--- config.mk ---
export PLATFORM = asap7
export DESIGN_NAME = frame_gate_ctrl
export DESIGN_NICKNAME = d
export VERILOG_FILES = /design/src/rtl/capture_pkg.sv /design/src/rtl/stat_counter.sv /design/src/rtl/frame_gate_ctrl.sv
export SDC_FILE = /design/constraint.sdc
export NUM_CORES = 1
export LEC_CHECK = 0
export ABC_AREA = 1
export CAP_MARGIN = 15
export CORE_ASPECT_RATIO = 0.75
export CORE_MARGIN = 1
export CORE_UTILIZATION = 57
export CORNER = BC
export DETAILED_ROUTE_END_ITERATION = 8
export DONT_BUFFER_PORTS = 1
export PLACE_DENSITY = 0.78
export SLEW_MARGIN = 20
export SYNTH_ARGS = -nofsm -noshare
export SYNTH_HDL_FRONTEND = slang
export SYNTH_SLANG_ARGS = --single-unit
--- constraint.sdc ---
# times in ps, capacitances in fF
create_clock -name clk -period 197 [get_ports clk]
set_input_delay 19.7 -clock clk [delete_from_list [all_inputs] [get_ports clk]]
set_output_delay 19.7 -clock clk [all_outputs]
set_load 3 [all_outputs]
--- src/rtl/capture_pkg.sv ---
// Shared definitions for the capture path: frame-gate state encoding and
// the default pixel width.
package capture_pkg;

    localparam int PIX_W_DEF = 24;

    typedef enum logic [1:0] {
        IDLE = 2'd0,
        PASS = 2'd1,
        DROP = 2'd2
    } gate_state_t;

endpackage

--- src/rtl/stat_counter.sv ---
// Free-running statistics counter; wraps modulo 2^CNT_W.
module stat_counter #(
    parameter int CNT_W = 16
) (
    input  logic             clk,
    input  logic             rst_n,
    input  logic             inc,
    output logic [CNT_W-1:0] cnt
);

    logic [CNT_W-1:0] r_cnt;

    always_ff @(posedge clk or negedge rst_n) begin
        if (!rst_n) begin
            r_cnt <= '0;
        end else if (inc) begin
            r_cnt <= r_cnt + 1'b1;
        end
    end

    assign cnt = r_cnt;

endmodule

--- src/rtl/frame_gate_ctrl.sv ---
// Frame scheduler: decides at each vsync rise whether the whole next frame
// reaches the encoder, applying the rate divider and encoder back-pressure.
module frame_gate_ctrl
    import capture_pkg::*;
#(
    parameter int PIX_W = PIX_W_DEF,
    parameter int DIV_W = 4,
    parameter int CNT_W = 16
) (
    input  logic             clk,
    input  logic             rst_n,
    input  logic             enable,
    input  logic [DIV_W-1:0] frame_div,
    input  logic             enc_busy,
    input  logic             in_pvalid,
    input  logic             in_vsync,
    input  logic [PIX_W-1:0] in_ycbcr,
    output logic             out_pvalid,
    output logic             out_vsync,
    output logic [PIX_W-1:0] out_ycbcr,
    output logic             frame_start,
    output logic             frame_pass,
    output logic [CNT_W-1:0] cnt_seen,
    output logic [CNT_W-1:0] cnt_passed,
    output logic [CNT_W-1:0] cnt_drop_busy
);

    gate_state_t      r_state;
    gate_state_t      w_state_nxt;
    logic             r_vsync_d;
    logic [DIV_W-1:0] r_sc;
    logic             r_out_pvalid;
    logic             r_out_vsync;
    logic [PIX_W-1:0] r_out_ycbcr;
    logic             r_frame_start;

    logic             w_bnd;
    logic [DIV_W-1:0] w_div_eff;
    logic [DIV_W:0]   w_sc_inc;
    logic             w_slot;
    logic             w_pass_now;
    logic             w_busy_drop;
    logic             w_gate;

    assign w_bnd       = in_vsync & ~r_vsync_d;
    assign w_div_eff   = (frame_div == '0) ? {{(DIV_W-1){1'b0}}, 1'b1} : frame_div;
    assign w_sc_inc    = {1'b0, r_sc} + 1'b1;
    assign w_slot      = enable & (r_sc == '0);
    assign w_pass_now  = w_slot & ~enc_busy;
    assign w_busy_drop = w_slot & enc_busy;
    // On the boundary cycle the new decision already applies to the vsync itself.
    assign w_gate      = w_bnd ? w_pass_now : (r_state == PASS);

    always_ff @(posedge clk or negedge rst_n) begin
        if (!rst_n) begin
            r_state   <= IDLE;
            r_vsync_d <= 1'b0;
            r_sc      <= '0;
        end else begin
            r_state   <= w_state_nxt;
            r_vsync_d <= in_vsync;
            if (w_bnd) begin
                // A divider shrunk below the current count wraps to 0 here.
                r_sc <= (w_sc_inc >= {1'b0, w_div_eff}) ? '0 : w_sc_inc[DIV_W-1:0];
            end
        end
    end

    always_comb begin
        w_state_nxt = r_state;
        if (w_bnd) begin
            w_state_nxt = w_pass_now ? PASS : DROP;
        end
    end

    always_ff @(posedge clk or negedge rst_n) begin
        if (!rst_n) begin
            r_out_pvalid  <= 1'b0;
            r_out_vsync   <= 1'b0;
            r_out_ycbcr   <= '0;
            r_frame_start <= 1'b0;
        end else begin
            r_out_pvalid  <= in_pvalid & w_gate;
            r_out_vsync   <= in_vsync & w_gate;
            r_out_ycbcr   <= in_ycbcr;
            r_frame_start <= w_bnd;
        end
    end

    stat_counter #(.CNT_W(CNT_W)) u_cnt_seen (
        .clk   (clk),
        .rst_n (rst_n),
        .inc   (w_bnd),
        .cnt   (cnt_seen)
    );

    stat_counter #(.CNT_W(CNT_W)) u_cnt_passed (
        .clk   (clk),
        .rst_n (rst_n),
        .inc   (w_bnd & w_pass_now),
        .cnt   (cnt_passed)
    );

    stat_counter #(.CNT_W(CNT_W)) u_cnt_drop_busy (
        .clk   (clk),
        .rst_n (rst_n),
        .inc   (w_bnd & w_busy_drop),
        .cnt   (cnt_drop_busy)
    );

    assign out_pvalid  = r_out_pvalid;
    assign out_vsync   = r_out_vsync;
    assign out_ycbcr   = r_out_ycbcr;
    assign frame_start = r_frame_start;
    assign frame_pass  = (r_state == PASS);

endmodule

--- asap7_excerpts/config.mk ---
# Excerpt of asap7/config.mk
# The design's config.mk overrides what is set with ?=.
export DONT_USE_CELLS          = *x1p*_ASAP7* *xp*_ASAP7*
export DONT_USE_CELLS          += SDF* ICG*
export MIN_ROUTING_LAYER       ?= M2
export MIN_CLK_ROUTING_LAYER   ?= M4
export MAX_ROUTING_LAYER       ?= M7
--- asap7_excerpts/tech.lef ---
# Excerpt of asap7/lef/asap7_tech_1x_201209.lef
LAYER M1
  TYPE ROUTING ;
  DIRECTION VERTICAL ;
  PITCH 0.036 ;
  WIDTH 0.018 ;
END M1
LAYER M2
  TYPE ROUTING ;
  DIRECTION HORIZONTAL ;
  WIDTH 0.018 ;
  PITCH 0.045 0.036 ;
END M2
LAYER M3
  TYPE ROUTING ;
  DIRECTION VERTICAL ;
  PITCH 0.036 ;
  WIDTH 0.018 ;
END M3
LAYER M4
  TYPE ROUTING ;
  DIRECTION HORIZONTAL ;
  PITCH 0.048 ;
  WIDTH 0.024 ;
END M4
LAYER M5
  TYPE ROUTING ;
  DIRECTION VERTICAL ;
  PITCH 0.048 ;
  WIDTH 0.024 ;
END M5
LAYER M6
  TYPE ROUTING ;
  DIRECTION HORIZONTAL ;
  PITCH 0.064 ;
  WIDTH 0.032 ;
END M6
LAYER M7
  TYPE ROUTING ;
  DIRECTION VERTICAL ;
  PITCH 0.064 ;
  WIDTH 0.032 ;
  TYPE ROUTING ;
  DIRECTION VERTICAL ;
END M7
# Excerpt of asap7/lef/asap7sc7p5t_28_R_1x_220121a.lef
SITE asap7sc7p5t
  CLASS CORE ;
  SIZE 0.054 BY 0.270 ;
END asap7sc7p5t
--- asap7_excerpts/setRC.tcl ---
# Excerpt of asap7/setRC.tcl
# kohm/um and fF/um, for estimates until the routed wires are extracted.
set_layer_rc -layer M2 -resistance 4.62311E-02 -capacitance 1.84542E-01
set_layer_rc -layer M3 -resistance 3.63251E-02 -capacitance 1.53955E-01
set_layer_rc -layer M4 -resistance 2.03083E-02 -capacitance 1.89434E-01
set_layer_rc -layer M5 -resistance 1.93005E-02 -capacitance 1.71593E-01
set_layer_rc -layer M6 -resistance 1.18619E-02 -capacitance 1.76146E-01
set_layer_rc -layer M7 -resistance 1.25311E-02 -capacitance 1.47030E-01
set_wire_rc -signal -resistance 3.23151E-02 -capacitance 1.73323E-01
set_wire_rc -clock -resistance 5.13971E-02 -capacitance 1.44549E-01
--- asap7_excerpts/cells.lib ---
/* Excerpt of the cell library that the flow read, with its values unchanged. It holds, for a
   selection of cell families, the type with the most total area after synthesis of the first run.
   It also covers part of the worst setup path after layout of the first run. Some of that path's
   arcs have their delay table, in full. The other tables are samples, cut to their first index
   points. Units and nominal conditions, the same in each file, are given once. Everything else is
   left out. */
/* asap7/lib/NLDM/asap7sc7p5t_AO_RVT_FF_nldm_211120.lib.gz */
library (asap7sc7p5t_AO_RVT_FF_nldm_211120) {
  delay_model : table_lookup;
  capacitive_load_unit (1,ff);
  leakage_power_unit : "1pW";
  time_unit : "1ps";
  voltage_unit : "1V";
  nom_temperature : 0;
  nom_voltage : 0.77;
  operating_conditions (PVT_0P77V_0C) {
    process : 1;
    temperature : 0;
    voltage : 0.77;
  }
  lu_table_template (delay_template_7x7_x1) {
    variable_1 : input_net_transition;
    variable_2 : total_output_net_capacitance;
  }
  cell (AOI21x1_ASAP7_75t_R) {
    area : 0.11664;
    pin (Y) {
      direction : output;
      function : "(!A1 * !B) + (!A2 * !B)";
      max_capacitance : 23.04;
      timing () {
        related_pin : "A2";
        timing_sense : negative_unate;
        timing_type : combinational;
        cell_rise (delay_template_7x7_x1) {
          index_1 ("5, 10, 20, 40, 80, 160, 320");
          index_2 ("0.36, 0.72, 1.44, 2.88, 5.76, 11.52, 23.04");
          values ( \
            "6.61904, 7.57595, 9.43794, 13.1391, 20.4504, 35.0378, 64.2007", \
            "7.76555, 8.77546, 10.6628, 14.3608, 21.6687, 36.3202, 65.4578", \
            "9.39493, 10.5845, 12.7651, 16.7629, 24.143, 38.7732, 67.8957", \
            "11.7534, 13.1869, 15.8286, 20.4805, 28.7235, 43.594, 72.5818", \
            "15.2158, 17.0023, 20.3459, 26.1667, 36.0269, 52.7429, 82.5106", \
            "20.6427, 22.9044, 27.1395, 34.3163, 46.5634, 66.3428, 100.886", \
            "29.273, 32.1719, 37.6842, 47.0505, 62.379, 87.3435, 128.041" \
          );
        }
      }
    }
    pin (A1) {
      direction : input;
      capacitance : 1.23979;
    }
    pin (A2) {
      direction : input;
      capacitance : 1.08977;
    }
    pin (B) {
      direction : input;
      capacitance : 1.24162;
    }
  }
}
/* asap7/lib/NLDM/asap7sc7p5t_INVBUF_RVT_FF_nldm_220122.lib.gz */
library (asap7sc7p5t_INVBUF_RVT_FF_nldm_211120) {
  cell (INVx1_ASAP7_75t_R) {
    area : 0.04374;
    leakage_power () {
      value : 32.6162;
    }
    pin (Y) {
      direction : output;
      function : "!A";
      max_capacitance : 46.08;
    }
    pin (A) {
      direction : input;
      capacitance : 0.683716;
    }
  }
}
/* asap7/lib/NLDM/asap7sc7p5t_SIMPLE_RVT_FF_nldm_211120.lib.gz */
library (asap7sc7p5t_SIMPLE_RVT_FF_nldm_250407) {
  lu_table_template (delay_template_7x7) {
    variable_1 : input_net_transition;
    variable_2 : total_output_net_capacitance;
  }
  power_lut_template (power_template_7x7) {
    variable_1 : input_transition_time;
    variable_2 : total_output_net_capacitance;
  }
  cell (NOR2x1_ASAP7_75t_R) {
    area : 0.08748;
    cell_leakage_power : 45.8729;
    leakage_power () {
      value : 45.8729;
    }
    pin (Y) {
      direction : output;
      function : "(!A * !B)";
      max_capacitance : 46.08;
      timing () {
        related_pin : "A";
        timing_sense : negative_unate;
        timing_type : combinational;
        cell_fall (delay_template_7x7) {
          index_1 ("5, 10, 20, 40, 80, 160, 320");
          index_2 ("0.72, 1.44, 2.88, 5.76, 11.52, 23.04, 46.08");
          values ( \
            "6.96654, 8.75091, 12.1944, 18.948, 32.341, 59.0431, 112.399", \
            "8.47459, 10.2766, 13.7406, 20.5226, 33.9263, 60.629, 113.963", \
            "10.7685, 13.0528, 16.8839, 23.7075, 37.1277, 63.8568, 117.242", \
            "13.8616, 16.8677, 21.8466, 29.9675, 43.6113, 70.3589, 123.718", \
            "18.0619, 21.9238, 28.4973, 39.1519, 55.9191, 83.3349, 136.721", \
            "23.8376, 28.8276, 37.3514, 51.4132, 73.4674, 107.691, 162.808", \
            "31.9482, 38.4618, 49.5851, 67.7862, 96.8577, 141.957, 211.3" \
          );
        }
      }
    }
    pin (A) {
      direction : input;
      capacitance : 1.08944;
    }
    pin (B) {
      direction : input;
      capacitance : 1.10419;
    }
  }
  cell (XOR2x2_ASAP7_75t_R) {
    area : 0.16038;
    cell_leakage_power : 157.72;
    leakage_power () {
      value : 157.72;
    }
    pin (Y) {
      direction : output;
      function : "(A * !B) + (!A * B)";
      max_capacitance : 92.16;
      internal_power () {
        related_pin : "B";
        rise_power (power_template_7x7) {
          index_1 ("5, 10, 20");
          index_2 ("1.44, 2.88");
          values ( \
            "1.3127, 1.32641", \
            "1.30027, 1.31675", \
            "1.29323, 1.30869" \
          );
        }
      }
    }
    pin (A) {
      direction : input;
      capacitance : 0.995826;
    }
    pin (B) {
      direction : input;
      capacitance : 1.08174;
    }
  }
}
/* asap7/lib/NLDM/asap7sc7p5t_SEQ_RVT_FF_nldm_220123.lib */
library (asap7sc7p5t_SEQ_RVT_FF_nldm_220123) {
  power_lut_template (passive_power_template_7x1) {
    variable_1 : input_transition_time;
  }
  cell (DFFASRHQNx1_ASAP7_75t_R) {
    area : 0.37908;
    leakage_power () {
      value : 190.671;
    }
    pin (QN) {
      direction : output;
      function : "IQN";
      max_capacitance : 46.08;
    }
    pin (CLK) {
      direction : input;
      capacitance : 0.503152;
      internal_power () {
        when : "(!D * !RESETN * !SETN * !QN)";
        rise_power (passive_power_template_7x1) {
          index_1 ("5, 10, 20");
          values ( \
            "0.3345, 0.32966, 0.324972" \
          );
        }
      }
    }
    pin (D) {
      direction : input;
      capacitance : 0.623429;
    }
    pin (RESETN) {
      direction : input;
      capacitance : 0.802909;
    }
    pin (SETN) {
      direction : input;
      capacitance : 1.16446;
    }
    ff (IQN,IQNN) {
      clear : "!SETN";
      clocked_on : "CLK";
      next_state : "!D";
      preset : "!RESETN";
    }
  }
}
# The excerpt's cells in the synthesized netlist of the first run
# synth_cell_usage
cell_type	count	total_area_um2
DFFASRHQNx1	82	31.085
XOR2x2	28	4.491
INVx1	91	3.980
NOR2x1	34	2.974
AOI21x1	6	0.700
other types (26)	136	15.032
total	377	58.262

# Slew, load and delay along the final worst setup path of the first run
# With extracted wires. A load is pins plus wire; the timer also models wire resistance, so a delay can differ from the table's value at that load.
# layout_launch
path_type	flip-flop to flip-flop
launch_clk_at_ps	46.6
# layout_path_arcs
cell_type	pins	edge_in_out	input_wire_delay_ps	input_slew_ps	output_load_fF	cell_delay_ps
DFFASRHQNx1	CLK->QN	rise->rise	0.0	18.5	3.05	50.6
NOR2x1	A->Y	rise->fall	0.2	28.7	1.90	16.0
NAND2x1	A->Y	fall->rise	0.2	18.2	2.26	16.3
INVx2	A->Y	rise->fall	0.3	20.3	3.63	10.9
FAx1	CI->SN	fall->rise	0.2	14.1	1.51	37.5
AOI21x1	B->Y	rise->fall	0.2	39.0	1.35	12.6
AOI21x1	A2->Y	fall->rise	0.2	16.2	3.32	16.9
NAND2x1	A->Y	rise->fall	0.1	25.3	1.16	9.2
AOI21x1	A2->Y	fall->rise	0.1	10.7	0.77	9.0
# layout_path_end
arrival_ps	227.3
t_required_ps	230.4
setup_slack_ps	3.1

==> flow_summary.json, run 1 <==
{
  "area_growth_pct": 31.2,
  "drt-vias-per-instance": 5.83,
  "crit_path_max_incr_delay_ps": 51,
  "cts_tree": "done",
  "crit_path_cell_trace": "NOR2x1 > NAND2x1 > INVx2 > FAx1 > AOI21x1 > AOI21x1 > NAND2x1 > AOI21x1",
  "grt_usage_pct": 10.2,
  "wl_m3_um": 566,
  "status": "finished clean",
  "crit_type": "flip-flop to flip-flop",
  "final_hold_viol_count": 0,
  "rsz0062_at_grt": "true",
  "wl_per_cell_um": 1.74,
  "first_pass_iters": 3,
  "numCtsBuffers": 9,
  "fin_nets": 645,
  "synth_top_area_cell": "DFFASRHQNx1",
  "cp-end-kind": "flip-flop",
  "synth_area_leaders": "DFFASRHQNx1, XOR2x2, INVx1",
  "antennaDiodeCount": 0,
  "hpwl_um": 760,
  "ys_warn_count": 1,
  "drive_above_1_share_pct": 38.7,
  "synth_compound_area_share_pct": 7.63,
  "skew_ps": 2.98,
  "clock-root-buffer": "BUFx4",
  "finalCritPeriodShare_pct": 98.4,
  "synth-async-reset-ratio_pct": 100,
  "die_y_um": 10.8,
  "syn_area_per_cell_um2": 0.155,
  "period_needed_ps": 194,
  "drv_slew": 0,
  "cts_buffer_depth": 2,
  "ant_nets": 0,
  "numPortBuffers": 0,
  "p_leak_nw": 38.9,
  "fillers": 438,
  "placed_cell_area_um2": 65.5,
  "coreArea_um2": 100,
  "row_count": 32,
  "irDropWorstVdd_uv": 6960,
  "grt_max_degree": 60,
  "synth_xor_area_share_pct": 8.61,
  "yosys.area_share.simple_pct": 21.7,
  "synth_fa_ha_area_share_pct": 0.350,
  "ys_types": 31,
  "hold_class": "primary input to flip-flop",
  "cap_violations": 0,
  "grt_pass1_wl_um": 1870,
  "setup_violations": 0,
  "cpMostUsedCell": "AOI21x1",
  "worst_path_max_delay_cell": "DFFASRHQNx1",
  "cp_num_buf_inv": 1,
  "clkTransAtPathRegs_ps": 19,
  "mostFrequentLayoutCells": "BUFx2, INVx1, DFFASRHQNx1, TIEHIx1, BUFx3",
  "crit_required_ps": 230,
  "final_common_cell": "BUFx2",
  "first_global_vias": 3882,
  "netlist_instances": 377,
  "wl_m2_um": 382,
  "fmax_ghz": 5.16,
  "wl_m4_um": 164,
  "design_area_um2": 76.4,
  "rrSetupSlack_ps": 3,
  "tightest_slew_ps": 206,
  "die_area_um2": 147,
  "crit_path_start_kind": "flip-flop",
  "cts_sinks": 82,
  "wirelength_um": 1180,
  "synth_comb_area_leader": "simple AND/OR/NAND/NOR gates",
  "dominantRegCellSynth": "DFFASRHQNx1",
  "clk_latency_ps": 47,
  "gp_congestion": 0.569,
  "slew_headroom_pct": 35.7,
  "holdWs_ps": 4.21,
  "initialDrtViolationCount": 113,
  "cp_max_fo": 4,
  "synth_top_area_share_pct": 53.4,
  "io_pins": 110,
  "htreeDepth": 3,
  "ys_seq_area_share_pct": 53.4,
  "cpLargestDelayFamily": "flip-flops",
  "vias": 3959,
  "synth_area_um2": 58.3,
  "drcViolationCount": 0,
  "gr-total-overflow": 0,
  "p_per_area_nw_per_um2": 25600,
  "worstPathArrival_ps": 227,
  "start_util_pct": 58.1,
  "synth_seq_cells": 82,
  "die_w_um": 13.7
}
-- registers in the layout, summed over array words and instances (netlist names) --
| signal | flops |
|---|---|
| frame_start | 1 |
| out_pvalid | 1 |
| out_vsync | 1 |
| out_ycbcr | 24 |
| r_sc | 4 |
| r_state | 2 |
| r_vsync_d | 1 |
| u_cnt_drop_busy.cnt | 16 |
| u_cnt_passed.cnt | 16 |
| u_cnt_seen.cnt | 16 |
-- final timing paths --
path | end | depth (start not counted) | start
max | r_sc[3]$_DFFE_PN0P_ | 8 | r_sc[0]$_DFFE_PN0P_
min | u_cnt_drop_busy.cnt[9]$_DFFE_PN0P_ | 4 | in_vsync
max reg2reg | r_sc[3]$_DFFE_PN0P_ | 8 | r_sc[0]$_DFFE_PN0P_
min reg2reg | r_state[0]$_DFFE_PN0P_ | 1 | r_state[0]$_DFFE_PN0P_
max in group asynchronous | u_cnt_seen.cnt[4]$_DFFE_PN0P_ | 5 | rst_n
min in group asynchronous | u_cnt_passed.cnt[11]$_DFFE_PN0P_ | 4 | rst_n
-- stage by stage --
step | TNS [ps] | utilization [%] | total power [mW] | std cells | setup WS [ps]
5_1_grt | -12.6 | 76.2 | 2.01 | 679 | -6.67
3_5_place_dp | 0 | 65.3 | 1.45 | 544 | 1.37
4_1_cts | 0 | 75.2 | 1.94 | 669 | 0.632
6_report | 0 | 76.2 | 1.95 | 679 | 3.10
3_3_place_gp | 0 | 65.3 | 1.44 | 544 | 8.86
2_1_floorplan | 0 | - | 1.33 | 458 | 1.79
-- power by group --
group,internal [mW],switching (mW)
Sequential,0.650,0.106
Clock,0.215,0.215
Combinational,0.354,0.415
Total,1.22,0.735
-- synthesized netlist by cell type (2+ instances only) --
cell / number
INVx1: 91
DFFASRHQNx1: 82
NOR2x1: 34
XOR2x2: 28
NAND2x1: 27
AO21x1: 15
AND2x2: 13
OA21x2: 11
AND3x1: 10
OAI21x1: 10
NAND3x1: 7
AOI21x1: 6
NOR3x1: 5
AND2x4: 4
NOR2x2: 4
AND4x1: 3
INVx2: 3
INVx3: 3
NAND2x2: 3
XOR2x1: 3
BUFx2: 2
BUFx6f: 2
NAND3x2: 2
OR3x1: 2
-- layer usage --
layer  vias up  GRT usage, %  part of all wire [%]
M4          61          5.16                    14
M7           -             0                     0
M1        1488             -                     -
M6           0             0                     0
M2        2114          20.5                    32
M3         296          20.9                    48
M5           0          3.82                   5.7
-- worst min-delay path: stages --
cell	delay, ps
AND3x1	12
NAND2x2	11
BUFx3	15
OAI21x1	6
-- repair_timing --
action                                 4_1_cts  5_1_grt
hold buffers                               108        0
setup buffers                                1       10
setup endpoints to repair                    1        8
endpoints found under the hold margin      114        0
pin swaps                                    0       12
-- cells by family (layout without fill, tap and decap cells) --
family / after synthesis / count (layout)
flip-flops: 82 / 82
AO/OA/AOI/OAI: 43 / 43
adder cells (fa/ha/maj): 1 / 1
other: 1 / 82
AND/OR/NAND/NOR: 118 / 118
buffers and inverters: 101 / 258
XOR/XNOR: 31 / 31
-- cell type report --
| type | count | area [um2] | share of cell area [%] |
|---|---|---|---|
| flip-flops and latches | 82 | 31.1 | 40.7 |
| multi-input cells | 193 | 22.4 | 29.3 |
| repair buffers | 145 | 11.2 | 14.7 |
| inverters | 97 | 4.39 | 5.74 |
| tie cells | 82 | 3.59 | 4.69 |
| well taps | 64 | 1.87 | 2.44 |
| clock buffers | 13 | 1.63 | 2.14 |
| clock inverters | 3 | 0.233 | 0.305 |
Power figures use the tool's default switching activity.
==> run 2, diff against run 1 <==
--- a/config.mk
+++ b/config.mk
@@ -7,7 +7,7 @@
 export LEC_CHECK = 0
 export ABC_AREA = 1
 export CAP_MARGIN = 15
-export CORE_ASPECT_RATIO = 0.75
+export CORE_ASPECT_RATIO = 1.5
 export CORE_MARGIN = 1
 export CORE_UTILIZATION = 57
 export CORNER = BC
==> flow_summary.json, run 2 (synthesis results as in run 1) <==
{
  "coreArea_um2": 99.7,
  "first_pass_iters": 5,
  "drcViolationCount": 0,
  "slew_headroom_pct": 66.6,
  "irDropWorstVdd_uv": 5980,
  "cpLargestDelayFamily": "simple AND/OR/NAND/NOR gates",
  "clock-root-buffer": "BUFx4",
  "cp_max_fo": 6,
  "fmax_ghz": 5.08,
  "numCtsBuffers": 9,
  "first_global_vias": 4017,
  "cap_violations": 0,
  "vias": 3945,
  "p_seq_share_pct": 39.6,
  "numPortBuffers": 0,
  "crit_required_ps": 232,
  "finalCritPeriodShare_pct": 99.9,
  "hold_class": "primary input to flip-flop",
  "initialDrtViolationCount": 77,
  "die_y_um": 14.4,
  "grt_max_degree": 83,
  "largest_reg_flops": 24,
  "top_usage_layer": "M3",
  "holdCritStartpoint": "in_ycbcr[6]",
  "start_util_pct": 58.4,
  "timing.rr.end": "u_cnt_seen.cnt[12]$_DFFE_PN0P_",
  "die_area_um2": 147,
  "design_area_um2": 77.2,
  "gr-total-overflow": 0,
  "p_int_mw": 1.14,
  "grt_util_m4_pct": 3.19,
  "crit_type": "flip-flop to flip-flop",
  "p_leak_nw": 38.4,
  "drive_above_1_share_pct": 38.8,
  "cp_num_buf_inv": 0,
  "worstPathArrival_ps": 232,
  "status": "finished clean",
  "die_w_um": 10.3,
  "grt_usage_pct": 10.4,
  "cts_buffer_depth": 2,
  "area_growth_pct": 32.6,
  "gp_congestion": 0.559,
  "drt-vias-per-instance": 5.59,
  "tightest_slew_ps": 107,
  "row_count": 45,
  "drv_slew": 0,
  "grt_use_m2_pct": 19.2,
  "r2r-start": "u_cnt_seen.cnt[1]$_DFFE_PN0P_",
  "antennaDiodeCount": 0,
  "ant_nets": 0,
  "min_path_cells": 4,
  "cp-end-kind": "flip-flop",
  "min_to": "out_ycbcr[6]$_DFF_PN0_",
  "total_power_mw": 1.91,
  "wirelength_um": 1200,
  "hpwl_um": 777,
  "wl_per_cell_um": 1.70,
  "final_hold_viol_count": 0,
  "pwr-share-clk_pct": 19.8,
  "cts_sinks": 82,
  "clkTransAtPathRegs_ps": 25,
  "rsz0062_at_grt": "true",
  "crit_path_start_kind": "flip-flop",
  "clk_latency_ps": 49,
  "rrSetupSlack_ps": 0.1,
  "placed_cell_area_um2": 66.5,
  "switchingPower_mw": 0.766,
  "htreeDepth": 3,
  "fin_nets": 646,
  "startpoint": "u_cnt_seen.cnt[1]$_DFFE_PN0P_",
  "worst_path_max_delay_cell": "DFFASRHQNx1",
  "use_m3_pct": 22.5,
  "grt_pass1_wl_um": 1920,
  "period_needed_ps": 197,
  "final_common_cell": "BUFx2",
  "cts_tree": "done",
  "setup_violations": 0,
  "comb_power_share_pct": 40.5,
  "crit_path_cell_trace": "NOR2x1 > NAND3x1 > NOR3x1 > NAND3x2 > NOR2x2 > NAND2x1 > XOR2x2",
  "p_sw_share_pct": 40.2,
  "io_pins": 110,
  "mostFrequentLayoutCells": "BUFx2, INVx1, DFFASRHQNx1, TIEHIx1, BUFx3",
  "reg2reg_depth": 7,
  "crit_path_max_incr_delay_ps": 48,
  "p_per_area_nw_per_um2": 24700,
  "skew_ps": 4.10
}
## run 2: cell count changes in the layout (fill, tap and decap cells not counted), sizes merged
cell and change:
INV +3, BUF -3, CKINVDC +1
## run 2: area by class of cell
class | instances | area, um2
clock buffer | 9 | 0.919
clock inverter | 7 | 0.846
fill | 483 | 22.5
inverter | 97 | 4.39
multi-input combinational | 193 | 22.4
sequential | 82 | 31.1
tap | 90 | 2.62
tie | 82 | 3.59
timing repair buffer | 146 | 11.4
## run 2: power by group through the flow
stage | Clock, mW | Sequential, mW | Combinational, mW
global placement | 0 | 0.768 | 0.669
CTS | 0.379 | 0.755 | 0.748
finish | 0.378 | 0.756 | 0.773
global route | 0.398 | 0.763 | 0.808
detailed placement | 0 | 0.773 | 0.676
floorplan | 0 | 0.766 | 0.566
## run 2: per-layer routing
layer,vias up,wire [um],share of wire [%]
M1,1491,-,-
M2,2136,337,28
M3,231,647,54
M4,87,116,9.7
M5,0,99,8.3
M6,0,0,0
M7,-,0,0
## run 2: through the flow
step | utilization (%) | TNS (ps) | setup slack (ps) | hold WS (ps) | std cells
3_5_place_dp | 66.6 | 0 | 1.67 | 5.31 | 572
6_report | 77.4 | 0 | 0.146 | 2.38 | 706
5_1_grt | 77.4 | -12.5 | -4.91 | 0.525 | 706
3_3_place_gp | 66.6 | 0 | 8.05 | 5.61 | 572
2_1_floorplan | - | 0 | 1.79 | 2.80 | 458
4_1_cts | 76.6 | 0 | 0.121 | 1.52 | 696
## run 2: worst max path at each step
stage / endpoint / cells past startpoint
global placement: u_cnt_passed.cnt[10]$_DFFE_PN0P_ / 7
finish: u_cnt_seen.cnt[12]$_DFFE_PN0P_ / 7
global route: u_cnt_seen.cnt[12]$_DFFE_PN0P_ / 7
CTS: u_cnt_seen.cnt[12]$_DFFE_PN0P_ / 7
floorplan: r_sc[3]$_DFFE_PN0P_ / 8
detailed placement: r_sc[3]$_DFFE_PN0P_ / 8
## run 2: timing repair
item                                    in CTS  in global routing
endpoints found under the setup margin       2                 19
setup buffers                                1                  9
hold buffers                               107                  1
pin swaps                                    2                  7
cloned                                       0                  0
endpoints found under the hold margin      117                  1
## run 2: worst reg2reg max path: cells and delay by family, from the launching register on
kind          cells  stage delay, ps
simple gates      6             110
flops             1              48
xor+xnor          1              27
==> run 3, diff against run 2 <==
--- a/config.mk
+++ b/config.mk
@@ -7,13 +7,16 @@
 export LEC_CHECK = 0
 export ABC_AREA = 1
 export CAP_MARGIN = 15
+export CELL_PAD_IN_SITES_DETAIL_PLACEMENT = 2
+export CELL_PAD_IN_SITES_GLOBAL_PLACEMENT = 2
 export CORE_ASPECT_RATIO = 1.5
 export CORE_MARGIN = 1
-export CORE_UTILIZATION = 57
+export CORE_UTILIZATION = 38
 export CORNER = BC
 export DETAILED_ROUTE_END_ITERATION = 8
 export DONT_BUFFER_PORTS = 1
-export PLACE_DENSITY = 0.78
+export GPL_ROUTABILITY_DRIVEN = 0
+export PLACE_DENSITY_LB_ADDON = 0.1
 export SLEW_MARGIN = 20
 export SYNTH_ARGS = -nofsm -noshare
 export SYNTH_HDL_FRONTEND = slang
==> flow_summary.json, run 3 (synthesis results as in run 1) <==
{
  "crit_path_max_incr_delay_ps": 53,
  "clock-root-buffer": "BUFx4",
  "crit_path_start_kind": "flip-flop",
  "violations": "negative setup slack",
  "tightest_slew_ps": 107,
  "io_pins": 110,
  "skew_ps": 4.24,
  "placed_cell_area_um2": 66.9,
  "clkTransAtPathRegs_ps": 23,
  "design_area_um2": 79.8,
  "die_area_um2": 208,
  "drt-vias-per-instance": 5.66,
  "cpLargestDelayFamily": "simple AND/OR/NAND/NOR gates",
  "wl_per_cell_um": 2.29,
  "wirelength_um": 1700,
  "crit_path_cell_trace": "NOR2x1 > BUFx3 > INVx1 > NAND2x1 > AND2x2 > NAND2x1 > OAI21x1 > AOI21x1 > NAND2x1 > AOI21x1",
  "hold_class": "primary input to flip-flop",
  "die_w_um": 12.1,
  "fillers": 1014,
  "cap_violations": 0,
  "cts_tree": "done",
  "largest_reg_flops": 24,
  "irDropWorstVdd_uv": 5660,
  "cp_max_fo": 4,
  "p_sw_share_pct": 41.1,
  "multi_input_area_um2": 22.5,
  "p_per_area_nw_per_um2": 25000,
  "ant_nets": 0,
  "switchingPower_mw": 0.818,
  "register_area_um2": 31.1,
  "drv_slew": 0,
  "rrSetupSlack_ps": -3,
  "holdCritStartpoint": "in_pvalid",
  "vias": 4196,
  "timing.rr.end": "r_sc[3]$_DFFE_PN0P_",
  "total_power_mw": 1.99,
  "cp-end-kind": "flip-flop",
  "final_common_cell": "BUFx2",
  "row_count": 55,
  "grt_pass1_wl_um": 2470,
  "initialDrtViolationCount": 110,
  "min_to": "out_pvalid$_DFF_PN0_",
  "area_growth_pct": 37.0,
  "grt_max_degree": 72,
  "crit_required_ps": 232,
  "p_int_mw": 1.17,
  "clk_latency_ps": 51,
  "first_global_vias": 4217,
  "rsz0062_at_grt": "true",
  "grt_usage_pct": 9.74,
  "min_path_cells": 4,
  "worstPathArrival_ps": 235,
  "numCtsBuffers": 9,
  "final_hold_viol_count": 0,
  "drive_above_1_share_pct": 40.3,
  "cp_num_buf_inv": 2,
  "p_leak_nw": 40.4,
  "die_y_um": 17.2,
  "cts_buffer_depth": 2,
  "p_seq_share_pct": 38.0,
  "worst_path_max_delay_cell": "DFFASRHQNx1",
  "cpMostUsedCell": "NAND2x1",
  "cts_sinks": 82,
  "htreeDepth": 3,
  "first_pass_iters": 3,
  "setup_violations": 2,
  "start_util_pct": 39.1,
  "fmax_ghz": 4.99,
  "antennaDiodeCount": 0,
  "pwr-share-clk_pct": 20.3,
  "finalCritPeriodShare_pct": 102,
  "reg2reg_depth": 10,
  "slew_headroom_pct": 66.6,
  "crit_type": "flip-flop to flip-flop",
  "mostFrequentLayoutCells": "BUFx2, INVx1, DFFASRHQNx1, TIEHIx1, BUFx3",
  "worst_slack_ps": -3.26,
  "place_inst": 590,
  "coreArea_um2": 149,
  "comb_power_share_pct": 41.7,
  "fin_nets": 661,
  "status": "finished, violations left",
  "period_needed_ps": 200,
  "hpwl_um": 894,
  "stdcell_count": 741,
  "drcViolationCount": 0,
  "r2r-start": "r_sc[1]$_DFFE_PN0P_",
  "gr-total-overflow": 0,
  "numPortBuffers": 0,
  "final_util_pct": 53.5
}
run 3: cell count changes in the layout (fill, tap and decap cells not counted), moves of 2 or more:
cell and delta:
BUFx6f +2, BUFx3 +9, BUFx2 +2, INVx4 -2
run 3: worst register-to-register path: cells and delay by family, from the launching register on:
| family | cells | stage delay [ps] |
|---|---|---|
| AOI/OAI and AO/OA | 3 | 39 |
| DFF | 1 | 53 |
| and+or+nand+nor | 5 | 68 |
| buffers and inverters | 2 | 27 |
run 3: how the worst max path moves through the flow:
stage	from	endpoint	slack, ps	depth (start not counted)
after floorplan	r_sc[0]$_DFFE_PN0P_	r_sc[3]$_DFFE_PN0P_	2	8
after global placement	r_sc[1]$_DFFE_PN0P_	u_cnt_passed.cnt[0]$_DFFE_PN0P_	3	6
after detailed placement	r_sc[1]$_DFFE_PN0P_	u_cnt_passed.cnt[0]$_DFFE_PN0P_	2	6
after CTS	r_sc[1]$_DFFE_PN0P_	u_cnt_passed.cnt[0]$_DFFE_PN0P_	2	6
after global routing	r_sc[0]$_DFFE_PN0P_	r_sc[3]$_DFFE_PN0P_	-6	8
final	r_sc[1]$_DFFE_PN0P_	r_sc[3]$_DFFE_PN0P_	-3	10
run 3: final cells by class:
cell class,instances,area share (%)
sequential,82,38.9
tie,82,4.49
inverter,97,5.50
tap,110,4.02
clock buffer,9,1.15
multi-input combinational,194,28.2
timing repair buffer,160,16.3
clock inverter,7,1.41
run 3: through the flow:
step / setup TNS (ps) / setup WS (ps) / hold slack, ps
after CTS: 0 / 2.01 / 0.155
after floorplan: 0 / 1.79 / 2.80
after global placement: 0 / 3.31 / 5.60
after detailed placement: 0 / 1.66 / 6.85
final: -4.74 / -3.26 / 2.39
after global routing: -16.5 / -5.98 / -0.348
run 3: what timing repair did:
action                     4_1_cts  5_1_grt
cloned                           0        1
hold endpoints to repair       115        1
setup endpoints to repair        5       21
hold buffers                   108        1
pin swaps                        0       11
setup buffers                    3       20
run 3: per-layer routing:
layer  global-route usage [%]  wire, um  vias to the layer above
M1                          -         -                     1522
M2                       16.3       482                     2365
M3                       24.0       992                      230
M4                       3.01       133                       79
M5                       3.34        91                        0
M6                          0         0                        0
M7                          0         0                        -
run 3: power groups by stage:
stage | clock network [mW] | logic, mW | registers, mW
global placement | 0 | 0.663 | 0.772
CTS | 0.403 | 0.756 | 0.757
global route | 0.426 | 0.866 | 0.762
finish | 0.404 | 0.832 | 0.757
floorplan | 0 | 0.566 | 0.766
detailed placement | 0 | 0.672 | 0.777
